File: config.mk
export PLATFORM = ihp-sg13g2
export DESIGN_NAME = issue_sched
export DESIGN_NICKNAME = d
export VERILOG_FILES = /design/src/rtl/issue_sched.sv
export SDC_FILE = /design/constraint.sdc
export NUM_CORES = 1
export LEC_CHECK = 0
export ABC_AREA = 1
export BUFFER_PORTS_ARGS = -buffer_cell sg13g2_buf_1
export CORE_MARGIN = 20
export CORE_UTILIZATION = 45
export DETAILED_ROUTE_END_ITERATION = 16
export HOLD_SLACK_MARGIN = 0.15
export PLACE_DENSITY = 0.79
export SETUP_SLACK_MARGIN = 0.3
export SYNTH_ARGS = -nofsm -noshare
export SYNTH_HDL_FRONTEND = slang
export SYNTH_SLANG_ARGS = --single-unit
File: constraint.sdc
create_clock -name clk -period 1.3 [get_ports clk]
set_input_delay 0.13 -clock clk [delete_from_list [all_inputs] [get_ports clk]]
set_output_delay 0.13 -clock clk [all_outputs]
set_load 0.005 [all_outputs]
File: src/rtl/issue_sched.sv
// issue_sched: selects at most one of four functional-unit queues to issue
// each cycle. It also schedules the result of each issued instruction onto a
// single shared common data bus (CDB) so that no two results ever collide.
//
// Ports:
//   clk, reset                  clock; synchronous active-high reset
//   ready_int/ld_buf/mult/div   queue has an instruction ready to issue
//   rdtag                       destination tag of the instruction issued now
//   int/ld_buf/mult/div_data    unit results, valid in their CDB cycle
//   issue_int/ld_buf/mult/div   one-hot (or zero) combinational issue grant
//   issue_div_done              divide result is on the CDB this cycle
//   cdb_valid/cdb_out/cdb_tagout  registered CDB broadcast (zeroed when idle)
module issue_sched #(
    parameter int unsigned DATA_W   = 32,
    parameter int unsigned TAG_W    = 6,
    parameter int unsigned MULT_LAT = 4,
    parameter int unsigned DIV_LAT  = 7
) (
    input  logic              clk,
    input  logic              reset,
    input  logic              ready_int,
    input  logic              ready_ld_buf,
    input  logic              ready_mult,
    input  logic              ready_div,
    input  logic [TAG_W-1:0]  rdtag,
    input  logic [DATA_W-1:0] int_data,
    input  logic [DATA_W-1:0] ld_buf_data,
    input  logic [DATA_W-1:0] mult_data,
    input  logic [DATA_W-1:0] div_data,
    output logic              issue_int,
    output logic              issue_ld_buf,
    output logic              issue_mult,
    output logic              issue_div,
    output logic              issue_div_done,
    output logic              cdb_valid,
    output logic [DATA_W-1:0] cdb_out,
    output logic [TAG_W-1:0]  cdb_tagout
);

    typedef enum logic [1:0] {
        SRC_INT  = 2'd0,
        SRC_LD   = 2'd1,
        SRC_MULT = 2'd2,
        SRC_DIV  = 2'd3
    } src_t;

    localparam int unsigned CNT_W = $clog2(DIV_LAT);

    // Slot k describes the CDB cycle k cycles from now.
    logic             busy [0:DIV_LAT];
    src_t             src  [0:DIV_LAT];
    logic [TAG_W-1:0] tag  [0:DIV_LAT];

    logic [CNT_W-1:0] div_cnt;
    logic             prefer_ld;

    logic elig_int, elig_ld, elig_mult, elig_div;

    // A unit of latency L may issue only if CDB slot L is still free.
    always_comb begin
        elig_int   = ready_int    && !busy[1];
        elig_ld    = ready_ld_buf && !busy[1];
        elig_mult  = ready_mult   && !busy[MULT_LAT];
        elig_div   = ready_div    && !busy[DIV_LAT] && (div_cnt == '0);

        issue_int    = 1'b0;
        issue_ld_buf = 1'b0;
        issue_mult   = 1'b0;
        issue_div    = 1'b0;

        if (!reset) begin
            if (elig_div) begin
                issue_div = 1'b1;
            end else if (elig_mult) begin
                issue_mult = 1'b1;
            end else if (elig_int && elig_ld) begin
                if (prefer_ld) issue_ld_buf = 1'b1;
                else           issue_int    = 1'b1;
            end else if (elig_int) begin
                issue_int = 1'b1;
            end else if (elig_ld) begin
                issue_ld_buf = 1'b1;
            end
        end
    end

    always_ff @(posedge clk) begin
        if (reset) begin
            for (int unsigned k = 0; k <= DIV_LAT; k++) begin
                busy[k] <= 1'b0;
                src[k]  <= SRC_INT;
                tag[k]  <= '0;
            end
            div_cnt   <= '0;
            prefer_ld <= 1'b0;
        end else begin
            for (int unsigned k = 0; k < DIV_LAT; k++) begin
                busy[k] <= busy[k+1];
                src[k]  <= src[k+1];
                tag[k]  <= tag[k+1];
            end
            busy[DIV_LAT] <= 1'b0;
            src[DIV_LAT]  <= SRC_INT;
            tag[DIV_LAT]  <= '0;

            // Grant writes land on slot L-1 because the vector shifts on the
            // same edge; they override the shifted-in (known free) slot L.
            if (issue_int || issue_ld_buf) begin
                busy[0]   <= 1'b1;
                src[0]    <= issue_int ? SRC_INT : SRC_LD;
                tag[0]    <= rdtag;
                prefer_ld <= issue_int;
            end
            if (issue_mult) begin
                busy[MULT_LAT-1] <= 1'b1;
                src[MULT_LAT-1]  <= SRC_MULT;
                tag[MULT_LAT-1]  <= rdtag;
            end
            if (issue_div) begin
                busy[DIV_LAT-1] <= 1'b1;
                src[DIV_LAT-1]  <= SRC_DIV;
                tag[DIV_LAT-1]  <= rdtag;
                div_cnt         <= CNT_W'(DIV_LAT - 1);
            end else if (div_cnt != '0) begin
                div_cnt <= div_cnt - 1'b1;
            end
        end
    end

    always_comb begin
        cdb_valid      = busy[0];
        issue_div_done = busy[0] && (src[0] == SRC_DIV);
        cdb_tagout     = busy[0] ? tag[0] : '0;
        cdb_out        = '0;
        if (busy[0]) begin
            unique case (src[0])
                SRC_INT:  cdb_out = int_data;
                SRC_LD:   cdb_out = ld_buf_data;
                SRC_MULT: cdb_out = mult_data;
                SRC_DIV:  cdb_out = div_data;
            endcase
        end
    end

endmodule

# ---- Word level (Yosys, flattened, before mapping)
# Memories as Yosys holds them, arrays and structs flattened.
# Cells that the tools add are included.
dict set report totals {
  memories 3
  ramBits 72
  inputBits 140
  rom_bits 0
  ff_bits 4
  latch_bits 0
  word_cells 128
}
dict set report op_classes {
  mul 0
  n_eq_ne 3
  bitwise_logic 33
  reduce_logical 16
  n_div 0
  n_shift 0
  n_lt_le_gt_ge 0
  addsub 1
  muxes 69
}
# name depth word_bits rd rd_clocked_by_memory_dff write_ports line
set memory_table {}
lappend memory_table {tag 8 6 8 0 8 52} ;# logic [TAG_W-1:0] tag [0:DIV_LAT];
lappend memory_table {src 8 2 8 0 8 51} ;# src_t src [0:DIV_LAT];
lappend memory_table {busy 8 1 8 0 8 50} ;# logic busy [0:DIV_LAT];
# op count
set ops {}
lappend ops {{$pmux W32 S4} 1}
lappend ops {{$mux W6} 12}
lappend ops {{$mux W1} 42}
lappend ops {{$or A1 B1 Y1} 33}
lappend ops {{$mux W32} 1}
lappend ops {{$mux W2} 11}
lappend ops {{$logic_and A1 B1 Y1} 7}
lappend ops {{$mux W3} 2}
lappend ops {{$eq A2 B2 Y1 const B} 2}
lappend ops {{$logic_not A1 Y1} 3}
lappend ops {{$logic_not A3 Y1} 1}
lappend ops {{$reduce_bool A3 Y1} 1}
lappend ops {{$sub A3 B1 Y3 const B} 1}
lappend ops {{$eq A2 B1 Y1 const B} 1}
lappend ops {{$logic_not A2 Y1} 1}
lappend ops {{$reduce_bool A2 Y1} 1}
lappend ops {{$reduce_or A2 Y1} 1}
lappend ops {{$logic_or A1 B1 Y1} 1}

# ---- Longest topological paths before layout
# Gate-level depths: netlist (run 1).
dict set report logic_depth {
  ltp_word 13
  ltp_mapped 9
  mapped_depth_nobuf 8
}

# ---- Worst setup path after synthesis (run 1)
# Ideal clock, no wire load.
dict set report synth_path {
  path_kind {register to output}
  from {memory src[0][1] (netlist bit)}
  to {output port cdb_out[11]}
  slack_ns 0.495
  stages_incl_launch_ff 5
  arrival_time_ns 0.675
  required_time_ns 1.170
  path_cell_list {dfrbpq_1 > nor2b_2 > buf_1 > a22oi_1 > a21oi_1}
}
# element line
set synth_lines {}
lappend synth_lines {{from (decl)} 51}
lappend synth_lines {{to (decl)} 36} ;# output logic [DATA_W-1:0] cdb_out,

==> results.toml, run 1 <==
[drt]
avgViaCountPerCell = 5.44
antenna_left = 0
num_vias = 3435
drt-total-wl_um = 16600
drt-initial-drc-count = 226
routedWlPerCell_um = 26.2
dr.pass1.iters = 4
drc = 0

[finish]
finalNetCount = 768
utilization_pct = 76.8
layout-drive-gt1-share_pct = 18.5
diodes = 0
design_area_um2 = 8360
area_growth_pct = 62.8
n_fill_cell = 440
fin_cells = 632

[cts]
clkTransAtPathRegs_ns = 0.03
clkSinkCount = 58
clock_latency_ns = 0.33
max-clock-path-buffers = 2
h-tree-depth = 4
tritoncts = "built"
cts_made_buffers = 17
ctsRootBufferMaster = "buf_4"

[power]
p_leak_nw = 229
cellPowerDensity_nw_per_um2 = 610
peakVddDrop_uv = 9440

[global_route]
grt_antenna_before_repair = 0
grt_pass1_vias = 3201
grt_max_degree = 17
grt_use_total_pct = 10.0
overflow = 0
grt_pass1_wl_um = 23700

[timing]
period_needed_ns = 1.28
setup_tns_ns = 0
whs_ns = 0.193
layout_worst_path_cycle_share_pct = 98.6
worst_pin_slew_ns = 0.187
rsz0062_at_grt = "yes"
hold_violations = 0
max_freq_ghz = 0.780
setup_viol = 0
skew_ns = 0.00575
max_slew_margin_pct = 92.5
fanout_violations = 1
drv_slew = 0

[setup_path]
end_kind = "primary output"
cp.required_ns = 1.17
critPathKind = "reg2out"
path_max_fanout = 8
max_stage_delay_ns = 0.19
path_delay_family = "buffers and inverters"
cpMaxStageDelayCell = "dfrbpq_2"
path_buf_inv = 4
start_kind = "flop"
path_cells = "buf_1, nor2_2, buf_8, buf_16, a22oi_1, a21oi_1, buf_2"
cp.arrival_ns = 1.15

[synthesis]
synth_seq_area_share_pct = 55.4
syn-mean-instance-area_um2 = 16.6
synthTopCellsByArea = "dfrbpq_1, a22oi_1, a21oi_1"
synthTopCellsByCount = "a22oi_1, dfrbpq_1, a21oi_1, nor2b_1"
netlist_area_um2 = 5130
synthCells = 309
synth_top_area_cell = "dfrbpq_1"
synth_flop_cell = "dfrbpq_1"
yosysWarningCount = 1
ys_ff_latch = 58
ys_types = 22
synthDominantCellAreaShare_pct = 55.4
yosysMostFrequentCell = "a22oi_1"

[hold_path]
min_path_type = "in2reg"

[placement]
dpl.hpwl_um = 13000
gp_congestion = 0.693
port_buffers = 183
dp.cells = 561
dpl_cell_area_um2 = 6980

[die]
die_h_um = 147
dieWidth_um = 147
io-pin-count = 184
well_tap_count = 0
fp.coreArea_um2 = 10900
rows = 27
die_area_um2 = 21600
start_util_pct = 47.2

[status]
violations = "max-fanout violations"
status = "finished with violations"

[flow_run]
drv_cap = 0
==> cell families after synthesis <==
kind of cell	share of synthesized area, %
AOI/OAI and AO/OA	22.5
and+or+nand+nor	14.9
other	0.141
DFF	55.4
buffers and inverters	7.11
==> layout make-up <==
cell class,count,area (um^2),area share [%]
Tie cell,58,421,5.04
Sequential cell,58,2850,34.1
Multi-Input combinational cell,202,1980,23.7
Inverter,26,165,1.98
Clock inverter,6,32.7,0.391
Clock buffer,17,392,4.69
Timing Repair Buffer,265,2510,30.0
==> layout by cell type, fill, tap and decap left out <==
cell type      count
a21oi_1           38
a21oi_2            3
a221oi_1           1
a22oi_1           64
buf_1            191
buf_16             4
buf_2             43
buf_4              3
buf_8             32
dfrbpq_1          52
dfrbpq_2           6
dlygate4sd3_1      9
inv_1             27
inv_2              3
inv_4              1
inv_8              1
nand2_1           16
nand2_2           11
nand2b_1           1
nand3_1            8
nor2_1             4
nor2_2             6
nor2b_1           38
nor2b_2            3
nor3_2             1
o21ai_1            8
tiehi             58
==> sequential cells by signal, summed over array words and instances (netlist names) <==
register	count
prefer_ld	1
tag	42
src	8
busy	4
div_cnt	3
==> what timing repair did <==
action | CTS | global route
endpoints found under the setup margin | 47 | 51
pin swaps | 26 | 19
hold buffers | 9 | 0
setup buffers | 31 | 8
gates resized for setup | 65 | 39
hold endpoints to repair | 25 | 0
==> per-layer routing <==
layer,up-vias,wire length (um),GRT usage (%)
Metal1,1725,-,-
Metal3,175,7080,14.7
Metal5,-,10,0
Metal4,2,943,0.387
Metal2,1533,8540,26.5
==> path summary, 6_finish.rpt <==
| check | start | to | slack [ns] | cells past startpoint |
|---|---|---|---|---|
| worst max-delay path | src[0][0]$_DFF_P_ | cdb_out[24] | 0.02 | 7 |
| worst min-delay path | ready_int | tag[0][0]$_DFF_P_ | 0.19 | 5 |
| worst max register to register | div_cnt[0]$_SDFFE_PP0P_ | div_cnt[1]$_SDFFE_PP0P_ | 0.22 | 12 |
| worst min register to register | tag[0][20]$_DFF_P_ | tag[0][14]$_DFF_P_ | 0.26 | 1 |
==> tightest hold or removal path: cells and delay by family <==
kind | cells | cell delay (ns)
AO/OA/AOI/OAI | 1 | 0.07
buffers and inverters | 2 | 0.20
AND/OR/NAND/NOR | 2 | 0.09
==> through the flow <==
step | power (mW) | setup WS, ns
final | 5.10 | 0.0177
after floorplan | 3.06 | 0.495
after global placement | 3.28 | 0.141
after global routing | 5.27 | -0.0491
after CTS | 4.97 | 0.00367
after detailed placement | 3.32 | 0.0954
==> power breakdown <==
| group | switching, mW | total [mW] | internal, mW |
|---|---|---|---|
| Sequential | 0.0423 | 2.70 | 2.66 |
| Combinational | 0.443 | 0.942 | 0.499 |
| Clock | 0.512 | 1.45 | 0.938 |
| Total | 0.998 | 5.10 | 4.10 |
No activity file was read; power rests on OpenSTA's default activity.
==> run 2, diff against run 1 <==
==> constraint.sdc (replaced) <==
create_clock -name clk -period 1.2 [get_ports clk]
set_input_delay 0.12 -clock clk [delete_from_list [all_inputs] [get_ports clk]]
set_output_delay 0.12 -clock clk [all_outputs]
set_load 0.005 [all_outputs]
==> run 2 against run 1 <==
The run ends with max-fanout violations, negative setup slack unresolved; clock-buffer cell count is the same; clock skew down 0.0026 ns; final area increased by 3.7%; via count rose by 4.9%; combinational power increased by 18%; cell count increased by 2.1%; power grew 10%; sequential power is 8.5% higher; global-route usage is 0.46 points higher; highest routed layer unchanged.
==> results.toml, run 2 (synthesis results as in run 1) <==
[timing]
skew_ns = 0.00315
hold_violations = 0
drv_slew = 0
max_freq_ghz = 0.770
setup_viol = 32
period_needed_ns = 1.30
fanout_violations = 1
setup_ws_ns = -0.0992
worst_pin_slew_ns = 0.187
layout_worst_path_cycle_share_pct = 108
rsz0062_at_grt = "yes"
max_slew_margin_pct = 92.5
setup_tns_ns = -1.76

[drt]
drt-total-wl_um = 17900
drc = 0
dr.pass1.iters = 4
routedWlPerCell_um = 27.8
drt-initial-drc-count = 222
num_vias = 3603
dr_wl_metal3_um = 7340
wl_metal2_um = 8850
metal4_length_um = 1680
antenna_left = 0
avgViaCountPerCell = 5.59

[cts]
h-tree-depth = 4
tritoncts = "built"
ctsRootBufferMaster = "buf_4"
max-clock-path-buffers = 2
clkSinkCount = 58
hold_buffers = 9
cts_made_buffers = 17
clock_latency_ns = 0.33
clkTransAtPathRegs_ns = 0.03

[status]
violations = "max-fanout violations, negative setup slack"
status = "finished with violations"

[global_route]
grt_pass1_wl_um = 24800
grt_pass1_vias = 3378
overflow = 0
grt_max_degree = 17
grt_antenna_before_repair = 0
grt_use_total_pct = 10.5

[finish]
largest_reg_flops = 42
multiInputGateArea_um2 = 2010
layout_commonest_cell = "buf_1"
design_area_um2 = 8670
area_growth_pct = 68.9
final_cell_mix = "buf_1, a22oi_1, tiehi"
layout-drive-gt1-share_pct = 20.8
diodes = 0
reg_top3 = "tag (42), src (8), busy (4)"
n_fill_cell = 409
largest-register = "tag"
regArea_um2 = 2850
fin_cells = 645
finalNetCount = 781

[die]
rows = 27
io-pin-count = 184
die_area_um2 = 21600
dieWidth_um = 147
die_h_um = 147
start_util_pct = 47.2
fp.coreArea_um2 = 10900
well_tap_count = 0

[placement]
dpl_cell_area_um2 = 6970
dpl.hpwl_um = 13000
port_buffers = 183
dp.cells = 563
gp_congestion = 0.687
dp_slack_ns = 0.130

[hold_path]
min_path_type = "in2reg"

[power]
p_leak_nw = 218
cellPowerDensity_nw_per_um2 = 646
peakVddDrop_uv = 13500
power.total_mw = 5.60

[setup_path]
start_kind = "flop"
path_max_fanout = 8
end_kind = "primary output"
critPathKind = "reg2out"
cp.required_ns = 1.08
cp.arrival_ns = 1.18

[flow_run]
drv_cap = 0
## run 2: worst paths after layout
kind / startpoint / to / slack (ns) / cells past startpoint
max reg2reg: div_cnt[1]$_SDFFE_PP0P_ / div_cnt[1]$_SDFFE_PP0P_ / 0.07 / 12
max: src[0][0]$_DFF_P_ / cdb_out[1] / -0.1 / 6
min: ready_div / div_cnt[1]$_SDFFE_PP0P_ / 0.10 / 4
min reg2reg: tag[0][21]$_DFF_P_ / tag[0][15]$_DFF_P_ / 0.25 / 1
## run 2: metrics by stage
stage | utilization, % | hold slack (ns)
6_report | 79.7 | 0.102
4_1_cts | 75.1 | 0.0267
3_5_place_dp | 64.1 | 0.249
5_1_grt | 79.7 | 0.117
3_3_place_gp | 64.1 | 0.247
2_1_floorplan | - | 0.179
## run 2: worst max-delay path: stages (launching register included)
cell	delay, ns
dfrbpq_2	0.20
nor2b_2	0.18
buf_8	0.13
buf_1	0.08
a22oi_1	0.05
a21oi_1	0.10
buf_2	0.11
## run 2: where the power goes
group          internal, mW  switching (mW)
combinational         0.596           0.512
sequential             2.88          0.0454
clock                  1.02           0.553
total                  4.49            1.11
## run 2: cell type report
| class | count | share of cell area (%) |
|---|---|---|
| Sequential cell | 58 | 32.9 |
| Timing Repair Buffer | 278 | 32.0 |
| Multi-Input combinational cell | 202 | 23.2 |
| Tie cell | 58 | 4.86 |
| Clock buffer | 17 | 4.52 |
| Inverter | 26 | 2.16 |
| Clock inverter | 6 | 0.377 |
## run 2: what timing repair did
action	in CTS	in global routing
setup endpoints to repair	54	68
resized for setup	75	69
hold endpoints to repair	30	3
setup buffers	35	15
pin swaps	14	16
## run 2: per-layer routing
| layer | track usage, % | vias to the layer above | part of all wire [%] |
|---|---|---|---|
| Metal1 | - | 1748 | - |
| Metal2 | 27.6 | 1613 | 49 |
| Metal3 | 15.3 | 240 | 41 |
| Metal4 | 0.494 | 2 | 9.4 |
| Metal5 | 0 | - | 0.20 |
==> run 3, diff against run 2 <==
--- a/config.mk
+++ b/config.mk
@@ -7,12 +7,14 @@
 export LEC_CHECK = 0
 export ABC_AREA = 1
 export BUFFER_PORTS_ARGS = -buffer_cell sg13g2_buf_1
+export CORE_ASPECT_RATIO = 0.5
 export CORE_MARGIN = 20
 export CORE_UTILIZATION = 45
 export DETAILED_ROUTE_END_ITERATION = 16
 export HOLD_SLACK_MARGIN = 0.15
 export PLACE_DENSITY = 0.79
 export SETUP_SLACK_MARGIN = 0.3
+export SKIP_CTS_REPAIR_TIMING = 1
 export SYNTH_ARGS = -nofsm -noshare
 export SYNTH_HDL_FRONTEND = slang
 export SYNTH_SLANG_ARGS = --single-unit
==> run 3 against run 2 <==
The flow still finishes with violations (max-fanout violations, negative setup slack); clock power grew 71%; sequential power hardly changed; die area is 2.4% higher.
==> results.toml, run 3 (synthesis results as in run 1) <==
[finish]
utilization_pct = 77.1
largest-register = "tag"
final_cell_mix = "buf_1, a22oi_1, tiehi"
layout_commonest_cell = "buf_1"
design_area_um2 = 8350
n_fill_cell = 432
largest_reg_flops = 42
reg_top3 = "tag (42), src (8), busy (4)"
fin_cells = 624
area_growth_pct = 62.7
layout-drive-gt1-share_pct = 16.5
diodes = 0
regArea_um2 = 2850
multiInputGateArea_um2 = 1960
finalNetCount = 760

[power]
power.total_mw = 6.50
cellPowerDensity_nw_per_um2 = 779
peakVddDrop_uv = 24200
p_leak_nw = 228

[setup_path]
end_kind = "primary output"
cp.arrival_ns = 1.19
max_stage_delay_ns = 0.20
critPathKind = "reg2out"
path_delay_family = "buffers and inverters"
r2r-start = "div_cnt[0]$_SDFFE_PP0P_"
start_kind = "flop"
path_common_cell = "buf_2"
startpoint = "src[0][1]$_DFF_P_"
path_cells = "buf_2, nor2b_2, buf_2, a22oi_1, a21oi_1, buf_2"
path_max_fanout = 8
path_buf_inv = 3
cp.required_ns = 1.08
cpMaxStageDelayCell = "dfrbpq_2"

[timing]
drv_slew = 0
worst_pin_slew_ns = 0.182
max_slew_margin_pct = 92.7
layout_worst_path_cycle_share_pct = 109
fanout_violations = 1
hold_violations = 0
max_freq_ghz = 0.763
rsz0062_at_grt = "yes"
skew_ns = 0.00822
setup_viol = 32
period_needed_ns = 1.31
setup_ws_ns = -0.110

[hold_path]
hp-start = "ready_div"
min_path_type = "in2reg"

[drt]
avgViaCountPerCell = 5.37
routedWlPerCell_um = 27.9
dr_wl_metal3_um = 8530
num_vias = 3349
drc = 0
wl_metal2_um = 7620
antenna_left = 0
metal4_length_um = 842
drt-total-wl_um = 17400
drt-initial-drc-count = 238
dr.pass1.iters = 5

[placement]
dpl_cell_area_um2 = 6920
dp.cells = 561
dpl.hpwl_um = 13600
dp_slack_ns = 0.0817
port_buffers = 183
gp_congestion = 0.741

[cts]
max-clock-path-buffers = 2
clkTransAtPathRegs_ns = 0.03
cts_made_buffers = 17
tritoncts = "built"
clkSinkCount = 58
clock_latency_ns = 0.29
h-tree-depth = 4
ctsRootBufferMaster = "buf_8"

[die]
io-pin-count = 184
rows = 19
die_area_um2 = 22100
die_h_um = 116
start_util_pct = 47.4
well_tap_count = 0
dieWidth_um = 191
fp.coreArea_um2 = 10800

[global_route]
grt_pass1_vias = 2977
grt_antenna_before_repair = 0
grt_pass1_wl_um = 22700
grt_max_degree = 17
grt_use_total_pct = 9.40
overflow = 0

[flow_run]
drv_cap = 0

[status]
violations = "max-fanout violations, negative setup slack"
status = "finished with violations"
-- run 3: cell types whose count changed in the layout (fill, tap and decap cells not counted), sizes merged --
cell and change:
dlygate4sd3 -2, buf -19
-- run 3: per-stage QoR --
step,setup TNS [ns],hold WS [ns]
final,-1.22,0.112
after CTS,-4.92,0.0269
after global placement,0,0.248
after floorplan,0,0.179
after global routing,-3.06,0.110
after detailed placement,0,0.250
-- run 3: layer usage --
layer	track usage, %	part of all wire, %
Metal2	20.2	44
Metal3	16.6	49
Metal4	0.302	4.8
Metal5	0.761	2.4
-- run 3: layout make-up --
| class | instances | share of cell area, % |
|---|---|---|
| multi-input cells | 202 | 23.4 |
| inverters | 26 | 2.09 |
| flip-flops and latches | 58 | 34.2 |
| clock buffers | 17 | 8.97 |
| repair buffers | 257 | 25.9 |
| clock inverters | 6 | 0.391 |
| tie cells | 58 | 5.04 |
-- run 3: where the power goes --
part	total [mW]	internal (mW)	switching (mW)
registers	2.93	2.89	0.0481
clock network	2.69	2.00	0.689
logic	0.878	0.416	0.462
-- run 3: final timing paths --
path / to / slack, ns / cells past startpoint
setup / recovery: cdb_out[31] / -0.11 / 6
hold / removal: div_cnt[1]$_SDFFE_PP0P_ / 0.11 / 3
setup reg to reg: div_cnt[2]$_SDFFE_PP0P_ / 0.08 / 11
hold reg to reg: tag[1][3]$_SDFF_PP0_ / 0.26 / 1
-- run 3: worst register-to-register path, stage delays in order, from the launching register on --
cell and delay (ns):
dfrbpq_2 0.20, nor2_2 0.08, nand2_2 0.08, inv_2 0.05, nand2_2 0.10, buf_1 0.10, buf_1 0.07, buf_1 0.07
buf_1 0.06, buf_1 0.07, buf_2 0.07, a21oi_2 0.05
